==> src/rtl/braun_mul_seq.sv <==
// braun_mul_seq -- sequential (4*NIB)x(4*NIB) unsigned multiplier.
//
// Purpose:
//   Computes a*b by time-sharing one combinational 4x4 Braun array.
//   Each cycle in MUL, one nibble pair (a[i], b[j]) goes through the array.
//   The partial product is shifted by 4*(i+j) and added into a 2W-bit accumulator.
//
// Ports:
//   clk          in   1   clock; all state updates on the rising edge
//   rst          in   1   synchronous, active-high reset; aborts any operation
//   start_valid  in   1   a/b are valid
//   start_ready  out  1   block accepts operands (IDLE only, low during rst)
//   a, b         in   W   operands, latched on the accept edge
//   busy         out  1   high in MUL or DONE
//   done_valid   out  1   p holds a completed product
//   done_ready   in   1   consumer takes p
//   p            out  2W  registered product; held until the next result
//
// Handshake: a transfer happens on a rising edge where valid && ready are both
// high. The valid side does not wait on ready. Ready is decoded from the
// registered state only, with the exception that start_ready is also gated by rst.

module Braun_Multiplier (
  input  logic [3:0] a,
  input  logic [3:0] b,
  output logic [7:0] p
);
  // Braun array: carry-save rows of full adders, then a ripple row.
  // After row i, s[j] has weight 2^(i+j) and c[j] has weight 2^(i+j+1).
  logic [3:0] s, c, ns, nc, sh;
  logic       cy;

  always_comb begin
    p  = '0;
    ns = '0;
    nc = '0;
    cy = 1'b0;
    for (int j = 0; j < 4; j++) s[j] = a[j] & b[0];
    c = '0;
    for (int i = 1; i < 4; i++) begin
      p[i-1] = s[0];
      sh     = s >> 1;
      for (int j = 0; j < 4; j++)
        {nc[j], ns[j]} = 2'(a[j] & b[i]) + 2'(sh[j]) + 2'(c[j]);
      s = ns;
      c = nc;
    end
    p[3] = s[0];
    sh   = s >> 1;
    // Final carry-propagate row; the top column has no sum input.
    for (int k = 0; k < 3; k++)
      {cy, p[4+k]} = 2'(sh[k]) + 2'(c[k]) + 2'(cy);
    p[7] = c[3] ^ cy;
  end
endmodule

module braun_mul_seq #(
  parameter int NIB = 2
) (
  input  logic               clk,
  input  logic               rst,
  input  logic               start_valid,
  output logic               start_ready,
  input  logic [4*NIB-1:0]   a,
  input  logic [4*NIB-1:0]   b,
  output logic               busy,
  output logic               done_valid,
  input  logic               done_ready,
  output logic [8*NIB-1:0]   p
);
  localparam int W  = 4 * NIB;
  localparam int PW = 2 * W;
  localparam int CW = (NIB > 1) ? $clog2(NIB) : 1;

  typedef enum logic [1:0] {
    S_IDLE = 2'd0,
    S_MUL  = 2'd1,
    S_DONE = 2'd2
  } state_t;

  state_t          state_q, state_d;
  logic [W-1:0]    a_q, a_d, b_q, b_d;
  logic [PW-1:0]   acc_q, acc_d, p_q, p_d;
  logic [CW-1:0]   i_q, i_d, j_q, j_d;

  logic [3:0]      nib_a, nib_b;
  logic [7:0]      pp;
  logic [PW-1:0]   term;
  logic            last;

  assign nib_a = a_q[4*i_q +: 4];
  assign nib_b = b_q[4*j_q +: 4];

  Braun_Multiplier u_array (
    .a (nib_a),
    .b (nib_b),
    .p (pp)
  );

  always_comb begin
    term = PW'(pp) << (4 * (int'(i_q) + int'(j_q)));
  end

  assign last = (i_q == CW'(NIB - 1)) && (j_q == CW'(NIB - 1));

  // State register (plus datapath registers).
  always_ff @(posedge clk) begin
    if (rst) begin
      state_q <= S_IDLE;
      a_q     <= '0;
      b_q     <= '0;
      acc_q   <= '0;
      p_q     <= '0;
      i_q     <= '0;
      j_q     <= '0;
    end else begin
      state_q <= state_d;
      a_q     <= a_d;
      b_q     <= b_d;
      acc_q   <= acc_d;
      p_q     <= p_d;
      i_q     <= i_d;
      j_q     <= j_d;
    end
  end

  // Next-state and datapath update.
  always_comb begin
    state_d = state_q;
    a_d     = a_q;
    b_d     = b_q;
    acc_d   = acc_q;
    p_d     = p_q;
    i_d     = i_q;
    j_d     = j_q;
    unique case (state_q)
      S_IDLE: begin
        if (start_valid) begin
          a_d     = a;
          b_d     = b;
          acc_d   = '0;
          i_d     = '0;
          j_d     = '0;
          state_d = S_MUL;
        end
      end
      S_MUL: begin
        acc_d = acc_q + term;
        if (last) begin
          // The last term goes straight into p so the result is visible on DONE entry.
          p_d     = acc_q + term;
          state_d = S_DONE;
        end else if (j_q == CW'(NIB - 1)) begin
          j_d = '0;
          i_d = i_q + CW'(1);
        end else begin
          j_d = j_q + CW'(1);
        end
      end
      S_DONE: begin
        if (done_ready) state_d = S_IDLE;
      end
      default: state_d = S_IDLE;
    endcase
  end

  // Outputs decoded from registered state.
  always_comb begin
    start_ready = (state_q == S_IDLE) && !rst;
    busy        = (state_q == S_MUL) || (state_q == S_DONE);
    done_valid  = (state_q == S_DONE);
    p           = p_q;
  end
endmodule
==> config.mk <==
export PLATFORM = ihp-sg13g2
export DESIGN_NAME = braun_mul_seq
export DESIGN_NICKNAME = d
export VERILOG_FILES = /design/src/rtl/braun_mul_seq.sv
export SDC_FILE = /design/constraint.sdc
export NUM_CORES = 1
export LEC_CHECK = 0
export ABC_CLOCK_PERIOD_IN_PS = 3600
export BUFFER_PORTS_ARGS = -buffer_cell sg13g2_buf_1
export CORE_ASPECT_RATIO = 1.2
export CORE_MARGIN = 20
export CORE_UTILIZATION = 30
export DETAILED_ROUTE_END_ITERATION = 12
export GPL_ROUTABILITY_DRIVEN = 0
export GPL_TIMING_DRIVEN = 0
export MAX_ROUTING_LAYER = Metal4
export PLACE_DENSITY_LB_ADDON = 0.12
export SYNTH_ARGS = -nofsm -noshare
export SYNTH_HDL_FRONTEND = slang
export SYNTH_SLANG_ARGS = --single-unit
==> constraint.sdc <==
create_clock -name clk -period 3.6 [get_ports clk]
set_clock_uncertainty 0.2 [all_clocks]
set_input_delay 0.72 -clock clk [delete_from_list [all_inputs] [get_ports clk]]
set_output_delay 0.72 -clock clk [all_outputs]
set_load 0.01 [all_outputs]
==> results.md, run 1 <==
* CTS buffer count at 9
* # hold bufs at CTS at 0
* Fin nets at 803
* Tap Count at 0
* Clock Pin Slew Worst Setup and Hold Paths at 0.03 ns
* Dpl ws at -0.773 ns
* Routed Antenna Nets at 0
* Vias at 4587
* Worst hold stages at 2
* Worst vdd ir at 0.00251 V
* Layout cell share with drive strength beyond 1 at approximately 8.7%
* Seq/Total Area, Yosys at 33.2%
* Final Critical Period at 3.67 ns
* Metal3 wire length at 7930 um
* Yosys Warn Count at 1
* GRT Util Overall at 8.96%
* Flops & latches, synth at 52
* CP Launch Type: flop
* Gr ovfl total at 0
* Status: finished with violations
* Post-Route WL at 19500 um
* DRT Metal2 WL at 10200 um
* FF-to-FF path depth at 25
* Filler cell count at 1656
* I/O pins at 39
* WP data required at roughly 3.5 ns
* Power density over the cells at ~140 nW/um^2
* PortBufs at 37
* Core Area at 24700 sq um
* Max-fanout violation count at 0
* Leading area contributor after synthesis: dfrbpq_1
* Starting Density at a little under a third
* Layout area overhead at 24.8%
* Failing checks: setup timing
* Least-Margin Pin Slew at 0.407 ns
* Metal4 wire length at 1330 um
* Worst-path maximum fanout at 8
* Leak at slightly below 1000 nW
* Post-synth top area share at 33.2%
* Top cells by count, synth: nand2_1, a21oi_1, nor2_1, dfrbpq_1, o21ai_1
* Synth top area cells: dfrbpq_1, nand2_1, a21oi_1
* Pin count of the biggest net entering global routing at 9
* Remaining DRCs at 0
* Post-Syn Area at 7680 sq um
* Die ar. at about 40000 sq um
* # diodes at 0
* CTS tree: built
* CTS Buffer Depth at 2
* Die Span X at 186 um
* Final Slew Violations at 0
* Initial DRC Count at around 210
* Antenna violations before repair at 0
* Setup CP Type: flop to flop
* Drt pass-1 iters at 4
* Vias in the first global route at 4577
* Most used DFF post-synth: dfrbpq_1
* Setup TNS at -0.129 ns
* Final Setup Violations at 3
* Rows at 45
* Max cap viols at 0
* Fmax at 273 MHz
* Setup WS post-layout at -0.0665 ns
* Rel. slew slack at 83.8%
* Synth cell types at 35
* Clock Latency Late Sink at 0.18 ns
* Die height at 215 um
* Crit. End Element: flop
* WL per Instance at 24.8 um
* Clk sinks at 52
* Post-DP HPWL at 14900 um
* Dominant cell by count in the synthesized netlist: nand2_1
* RSZ-0062 raised after global routing: yes
* H-tree Lvls at 3
* Worst Path Arrival at 3.52 ns
* Gate Count Post-Synth at 588
* Worst hold path type: flop to flop
* Crit share post-route at 102%
* Final-report hold violation count at 0
* Clock Root Buffer: buf_8
* First-pass GRT wire length at between 20000 and 30000 um
* DR vias/cell at 5.84
* Avg Synthesized Cell Area at 13.1 sq um
[worst paths after layout]
kind	startpoint	slack [ns]	end
setup / recovery	i_q	-0.07	acc_q[15]
hold reg to reg	p[14]	0.09	p[14]
hold / removal	p[14]	0.09	p[14]
setup reg to reg	i_q	-0.07	acc_q[15]
[power by group]
| group | switching (W) | internal (W) |
|---|---|---|
| logic | 0.000112 | 0.0000882 |
| registers | 0.00000691 | 0.000798 |
| clock network | 0.000160 | 0.000188 |
| total | 0.000278 | 0.00107 |
[repair_timing]
action	in CTS	in global routing
gates resized for setup	32	25
pin swaps	23	40
setup buffers	41	31
setup endpoints to repair	16	11
[flip-flops by register name (all words and copies together) (netlist names)]
register and cells:
a_q 8, acc_q 16, b_q 8, i_q 1
j_q 1, p 16, state_q 2
[per-layer routing]
layer	part of all wire, %	track usage [%]	up-vias
Metal1	-	-	2399
Metal2	52	16.0	2061
Metal3	41	9.73	127
Metal4	6.8	0.959	0
Metal5	0	-	-
[cells by family (layout without fill, tap and decap cells)]
group / Yosys count / in the layout / share of synthesized area (%)
simple gates: 274 / 274 / 30.1
other cells: 1 / 52 / 0.0945
xor+xnor: 24 / 24 / 4.54
compound gates: 159 / 159 / 21.0
mux: 15 / 15 / 3.64
flops: 52 / 52 / 33.2
buf+inv: 63 / 209 / 7.37
[placed cells by master (no fill, tap or decap), types with 17 or more instances in the layout]
master    instances
and2_1           19
nand2_1          91
a22oi_1          19
tiehi            52
nor2_1           58
o21ai_1          46
dfrbpq_1         50
buf_1           146
a21oi_1          60
nand2b_1         23
inv_1            19
nor3_1           17
[worst max-delay path, stage by stage (launching register included)]
cell and delay, ns:
dfrbpq_2 0.18, buf_8 0.08, mux2_2 0.17, buf_4 0.11
buf_2 0.13, a22oi_1 0.08, o21ai_1 0.14, nand3_1 0.14
buf_4 0.12, nor3_2 0.12, o21ai_1 0.18, a21oi_2 0.11
xor2_1 0.14, buf_4 0.13, a21o_2 0.11, a221oi_1 0.12
o21ai_1 0.19, buf_1 0.12, a21oi_2 0.06, or4_1 0.20
and3_2 0.14, o21ai_1 0.12, and4_1 0.21, buf_1 0.09
a221oi_1 0.07, a21oi_1 0.09
[per-stage QoR]
| step | power [W] | instance area, sq um | hold WS (ns) | utilization [%] | instances |
|---|---|---|---|---|---|
| floorplan | 0.000922 | 8050 | 0.0773 | - | 639 |
| global placement | 0.000965 | 8320 | 0.0763 | 33.6 | 676 |
| detailed placement | 0.000977 | 8540 | 0.0808 | 34.5 | 707 |
| CTS | 0.00135 | 9240 | 0.0905 | 37.3 | 759 |
| global route | 0.00141 | 9580 | 0.108 | 38.7 | 785 |
| finish | 0.00135 | 9580 | 0.0871 | 38.7 | 785 |
[area by class of cell]
type	count	area [sq um]	area share, %
inverter	15	81.6	0.852
buffer	44	479	5.00
sequential	52	2550	26.6
clock buffer	9	212	2.22
clock inverter	4	21.8	0.227
tie	52	377	3.94
multi-input combinational	472	4610	48.1
timing repair buffer	137	1250	13.0
Note: power is estimated with default switching activity, not from simulation.
==> run 2: changes to the inputs <==
--- a/config.mk
+++ b/config.mk
@@ -9,12 +9,13 @@
 export BUFFER_PORTS_ARGS = -buffer_cell sg13g2_buf_1
 export CORE_ASPECT_RATIO = 1.2
 export CORE_MARGIN = 20
-export CORE_UTILIZATION = 30
+export CORE_UTILIZATION = 61
 export DETAILED_ROUTE_END_ITERATION = 12
 export GPL_ROUTABILITY_DRIVEN = 0
 export GPL_TIMING_DRIVEN = 0
 export MAX_ROUTING_LAYER = Metal4
 export PLACE_DENSITY_LB_ADDON = 0.12
+export SKIP_CTS_REPAIR_TIMING = 1
 export SYNTH_ARGS = -nofsm -noshare
 export SYNTH_HDL_FRONTEND = slang
 export SYNTH_SLANG_ARGS = --single-unit
==> run 2 against run 1 <==
Largest cell class unchanged; setup slack better by 0.0022 ns; the run still ends with setup timing unresolved; global-route usage is 5.3 points higher; via count is 4.1% higher; critical endpoint unchanged; worst hold slack better by 0.010 ns; clock power is 32% lower; total power is 10% lower; critical path depth is 1 lower; highest routed layer unchanged; non-clock buffer count is 26 lower; die area is 42% lower; register-to-register slack hardly changed.
==> results.md, run 2 (synthesis results as in run 1) <==
* P_int at 0.000964 W (-10%)
* Combinational power share at 14.9% (about the same)
* First-pass GRT wire length at 27400 um (-6.5%)
* # diodes at 0 (unchanged)
* Setup TNS at -0.132 ns (-0.00320 ns)
* Failing checks: setup timing
* GRT Util Overall at 14.2% (+5.3 points)
* Final Slew Violations at 0 (unchanged)
* Clk sinks at 52 (unchanged)
* Max-fanout violation count at 0 (unchanged)
* Seq pwr share at 65.8% (+6.3 points)
* Layout area overhead at 19.3%
* Leak at 218 nW (-78%)
* I/O pins at 39 (unchanged)
* Switching share of power at 20.8% (+0.20 points)
* Core Area at 12000 sq um (-52%)
* Starting Density at 64.1% (+33 points)
* DR vias/cell at 6.29 (+7.7%)
* Hold slack final at 0.0972 ns (+0.0100 ns)
* Fmax at 273 MHz (about the same)
* Final-report hold violation count at 0 (unchanged)
* WP data required at 3.51 ns (+0.06 ns)
* Pin count of the biggest net entering global routing at 9 (unchanged)
* WL per Instance at 23.4 um (-5.7%)
* Vias in the first global route at 4400 (-3.9%)
* Most common cell after layout, fill and taps aside: buf_1
* CP Launch Type: flop
* Psw at 0.000253 W (-9.2%)
* CTS tree: built
* Die height at 163 um (-24%)
* PortBufs at 37 (unchanged)
* Clock Latency Late Sink at 0.24 ns (+0.06 ns)
* Gr ovfl total at 0 (unchanged)
* Setup WS post-layout at -0.0643 ns (+0.00223 ns)
* Post-Route WL at 17700 um (-8.9%)
* Hold path start: p[14]
* CTS buffer count at 9 (unchanged)
* Crit. End Element: flop
* Drt pass-1 iters at 5 (+1)
* Least-Margin Pin Slew at 0.368 ns (-0.0385 ns)
* Die Span X at 142 um (-23%)
* RSZ-0062 raised after global routing: yes
* Commonest non-fill, non-tap cells in the layout: buf_1, nand2_1, nor2_1, a21oi_1, tiehi
* Rows at 31 (-31%)
* Fin nets at 777 (-3.2%)
* Rel. slew slack at 85.3% (+1.5 points)
* Vias at 4777 (+4.1%)
* CTS Buffer Depth at 2 (unchanged)
* Crit. Startpoint: i_q
* Worst-path maximum fanout at 8 (unchanged)
* Die ar. at 23200 sq um (-42%)
* Layout cell share with drive strength beyond 1 at 8.17% (-0.49 points)
* Worst vdd ir at 0.00254 V (+1.1%)
* Antenna violations before repair at 0 (unchanged)
* H-tree Lvls at 3 (unchanged)
* Remaining DRCs at 0 (unchanged)
* Initial DRC Count at 354 (+69%)
* Final Setup Violations at 3 (unchanged)
* Worst Path Arrival at 3.57 ns (+0.05 ns)
* Max cap viols at 0 (unchanged)
* Crit share post-route at 102% (about the same)
* Routed Antenna Nets at 0 (unchanged)
* Power density over the cells at 133 nW/um^2 (-5.9%)
* Final Critical Period at 3.66 ns (-0.00223 ns)
* Clock Root Buffer: buf_4
* Status: finished with violations
* Tap Count at 0 (unchanged)
* Worst hold path type: flop to flop
* Setup CP Type: flop to flop
* Clk pwr share at 19.3% (-6.4 points)
* FF-to-FF Start: i_q
* Clock Pin Slew Worst Setup and Hold Paths at 0.06 ns (+0.03 ns)
* Post-DP HPWL at 13600 um (-8.5%)
==> run 2: worst max-delay path: stages (launching register included) <==
cell and delay (ns):
dfrbpq_1 0.19, buf_8 0.09, mux2_2 0.17, buf_4 0.11
buf_2 0.13, a22oi_1 0.09, o21ai_1 0.13, nand3_1 0.11
buf_4 0.10, nor3_2 0.13, o21ai_1 0.18, a221oi_1 0.28
a21o_1 0.20, a21oi_1 0.07, nand2b_1 0.11, o21ai_1 0.10
buf_2 0.12, a21oi_2 0.07, or4_1 0.24, and3_2 0.14
o21ai_1 0.12, and4_1 0.20, buf_1 0.08, a221oi_1 0.07
a21oi_1 0.10
==> run 2: per-layer routing <==
layer / global-route usage (%) / share of wire (%) / routed length, um / vias to the layer above
Metal1: - / - / - / 2340
Metal2: 27.0 / 50 / 8800 / 2134
Metal3: 15.1 / 41 / 7240 / 303
Metal4: 0.200 / 9.5 / 1690 / 0
Metal5: - / 0 / 0 / -
==> run 2: through the flow <==
step           total power (W)  setup slack [ns]  instance area [sq um]  instances  utilization (%)
4_1_cts                0.00120            -0.512                   8690        720             72.6
3_3_place_gp          0.000955           -0.0840                   8320        676             69.4
3_5_place_dp          0.000971            -0.474                   8540        707             71.3
5_1_grt                0.00126            -0.220                   9160        759             76.4
2_1_floorplan         0.000922             0.306                   8050        639                -
6_report               0.00122           -0.0643                   9160        759             76.4
==> run 2: cell type report <==
class	count	area, sq um
timing repair buffer	110	943
buffer	45	430
inverter	15	81.6
fill	590	2820
tie	52	377
clock inverter	4	21.8
sequential	52	2550
multi-input combinational	472	4620
clock buffer	9	131
==> run 2: path summary, 6_finish.rpt <==
kind | endpoint | slack (ns) | cells past startpoint
min | p[14] | 0.1 | 2
max reg2reg | acc_q[15] | -0.06 | 24
min reg2reg | p[14] | 0.1 | 2
max | acc_q[15] | -0.06 | 24
==> run 2: power by group through the flow <==
stage	combinational, W	sequential [W]	clock, W
detailed placement	0.000158	0.000813	0
finish	0.000181	0.000801	0.000235
CTS	0.000159	0.000801	0.000240
global route	0.000197	0.000801	0.000261
global placement	0.000143	0.000812	0
floorplan	0.000111	0.000811	0
==> run 3: changes to the inputs <==
--- a/config.mk
+++ b/config.mk
@@ -5,11 +5,11 @@
 export SDC_FILE = /design/constraint.sdc
 export NUM_CORES = 1
 export LEC_CHECK = 0
-export ABC_CLOCK_PERIOD_IN_PS = 3600
+export ABC_CLOCK_PERIOD_IN_PS = 3000
 export BUFFER_PORTS_ARGS = -buffer_cell sg13g2_buf_1
 export CORE_ASPECT_RATIO = 1.2
 export CORE_MARGIN = 20
-export CORE_UTILIZATION = 61
+export CORE_UTILIZATION = 31
 export DETAILED_ROUTE_END_ITERATION = 12
 export GPL_ROUTABILITY_DRIVEN = 0
 export GPL_TIMING_DRIVEN = 0
==> constraint.sdc (replaced) <==
create_clock -name clk -period 3 [get_ports clk]
set_clock_uncertainty 0.2 [all_clocks]
set_input_delay 0.6 -clock clk [delete_from_list [all_inputs] [get_ports clk]]
set_output_delay 0.6 -clock clk [all_outputs]
set_load 0.01 [all_outputs]
==> run 3 against run 2 <==
Clock-buffer cell count is 3 higher; largest cell class unchanged; utilization decreased by 36 points; the flow still finishes with violations (setup timing); critical path depth unchanged; sequential share of layout area is 1.3 points lower; cell count rose by 2.4%.
==> results.md, run 3 (synthesis results as in run 1) <==
* Crit. Startpoint: j_q
* Rel. slew slack at 82.2% (-3.1 points)
* Worst hold path type: flop to flop
* Register area at 2550 sq um (about the same)
* Worst hold stages at 2 (unchanged)
* Worst Path Arrival at 3.42 ns (-0.15 ns)
* Placed instance count at 707 (unchanged)
* Pin count of the biggest net entering global routing at 9 (unchanged)
* Most common cell after layout, fill and taps aside: buf_1
* Layout cell share with drive strength beyond 1 at 8.62% (+0.45 points)
* Fmax at 280 MHz (+2.6%)
* Post-DP HPWL at 14700 um (+8.0%)
* Drt pass-1 iters at 4 (-1)
* Setup CP Type: flop to flop
* Failing checks: setup timing
* WP data required at 2.85 ns (-0.66 ns)
* CTS buffer count at 9 (unchanged)
* Register-to-register setup slack at -0.57 ns (-0.51 ns)
* Max-fanout violation count at 0 (unchanged)
* Post-Route WL at 19100 um (+8.0%)
* Clock Pin Slew Worst Setup and Hold Paths at 0.03 ns (-0.03 ns)
* PortBufs at 37 (unchanged)
* Clock Latency Late Sink at 0.18 ns (-0.06 ns)
* Finished Layout Cells at 777 (+2.4%)
* Crit. End Element: flop
* Setup crit end: p[15]
* Routed Antenna Nets at 0 (unchanged)
* CTS Buffer Depth at 2 (unchanged)
* Vias in the first global route at 4379 (-0.48%)
* Worst-path maximum fanout at 6 (-2)
* Filler cell count at 1591 (+170%)
* I/O pins at 39 (unchanged)
* Power density over the cells at 172 nW/um^2 (+30%)
* CP Launch Type: flop
* Leak at 919 nW (+320%)
* Starting Density at 32.3% (-32 points)
* Fin nets at 792 (+1.9%)
* Final Slew Violations at 0 (unchanged)
* Least-Margin Pin Slew at 0.446 ns (+0.0773 ns)
* Gr ovfl total at 0 (unchanged)
* Multi-input logic area at 4620 sq um (about the same)
* Die ar. at 39000 sq um (+68%)
* Final Setup Violations at 14 (+11)
* WL per Instance at 24.6 um (+5.5%)
* FF-to-FF Start: j_q
* Initial DRC Count at 252 (-29%)
* Vias at 4535 (-5.1%)
* Remaining DRCs at 0 (unchanged)
* RSZ-0062 raised after global routing: yes
* Clk sinks at 52 (unchanged)
* FF-to-FF path depth at 24 (unchanged)
* CTS tree: built
* GRT Util Overall at 8.80% (-5.4 points)
* Fin util at 40.3% (-36 points)
* Commonest non-fill, non-tap cells in the layout: buf_1, nand2_1, nor2_1, a21oi_1, tiehi
* # diodes at 0 (unchanged)
* Die Span X at 184 um (+29%)
* Antenna violations before repair at 0 (unchanged)
* Worst vdd ir at 0.00364 V (+43%)
* Setup WS post-layout at -0.571 ns (-0.507 ns)
* H-tree Lvls at 3 (unchanged)
* Die height at 212 um (+30%)
* Clock Root Buffer: buf_8
* First-pass GRT wire length at 28200 um (+3.2%)
* Status: finished with violations
* DR vias/cell at 5.84 (-7.3%)
* Core Area at 23800 sq um (+99%)
* Rows at 44 (+42%)
* R2R Path End: p[15]
* Hold slack final at 0.0862 ns (-0.0110 ns)
* Final-report hold violation count at 0 (unchanged)
* Max cap viols at 0 (unchanged)
* Tap Count at 0 (unchanged)
* Crit share post-route at 119% (+17 points)
* Layout area overhead at 25.0%
* Setup TNS at -5.18 ns (-5.04 ns)
* Final Critical Period at 3.57 ns (-0.0930 ns)
==> run 3: cell count changes in the layout (fill, tap and decap cells not counted), sizes merged <==
| cell | delta |
|---|---|
| buf | +18 |
==> run 3: metrics by stage <==
| stage | worst slack (ns) | cell area [sq um] | power [W] |
|---|---|---|---|
| global placement | -0.768 | 8320 | 0.00116 |
| detailed placement | -1.11 | 8540 | 0.00117 |
| finish | -0.571 | 9600 | 0.00165 |
| CTS | -1.14 | 8800 | 0.00162 |
| global route | -0.755 | 9600 | 0.00172 |
| floorplan | -0.275 | 8050 | 0.00111 |
==> run 3: power by group <==
group | switching [W] | internal (W) | total, W
sequential | 0.00000870 | 0.000958 | 0.000966
combinational | 0.000134 | 0.000112 | 0.000246
clock | 0.000204 | 0.000237 | 0.000442
==> run 3: worst min path at each step <==
stage,end,from,slack (ns)
2_1_floorplan,b_q[2],b_q[2],0.08
3_3_place_gp,p[14],p[14],0.08
3_5_place_dp,p[14],p[14],0.08
4_1_cts,p[14],p[14],0.09
5_1_grt,p[14],p[14],0.10
6_report,p[14],p[14],0.09
==> run 3: critical path: stages (launching register included) <==
cell and delay (ns):
dfrbpq_2 0.20, buf_8 0.09, mux2_1 0.15, buf_8 0.09, buf_1 0.09, buf_1 0.10
nand2_1 0.07, mux2_1 0.15, a22oi_1 0.10, a22oi_1 0.10, buf_2 0.12, o21ai_1 0.11
buf_1 0.13, mux2_1 0.18, a221oi_1 0.21, a221oi_1 0.12, o21ai_1 0.14, buf_2 0.11
a21oi_2 0.05, or4_1 0.23, and3_2 0.13, o21ai_1 0.12, and4_1 0.21, mux2_1 0.17
a21oi_1 0.06
==> run 3: metal layers <==
layer | global-route usage [%] | wire length (um) | share of wire (%)
Metal2 | 15.8 | 10200 | 53
Metal3 | 9.75 | 8040 | 42
Metal4 | 0.599 | 926 | 4.8
Metal5 | - | 0 | 0
==> run 3: final cells by class <==
| type | count | share of cell area, % |
|---|---|---|
| clock inverter | 4 | 0.227 |
| multi-input combinational | 472 | 48.1 |
| timing repair buffer | 127 | 12.5 |
| buffer | 43 | 5.33 |
| tie | 52 | 3.93 |
| clock buffer | 12 | 2.44 |
| sequential | 52 | 26.6 |
| inverter | 15 | 0.851 |
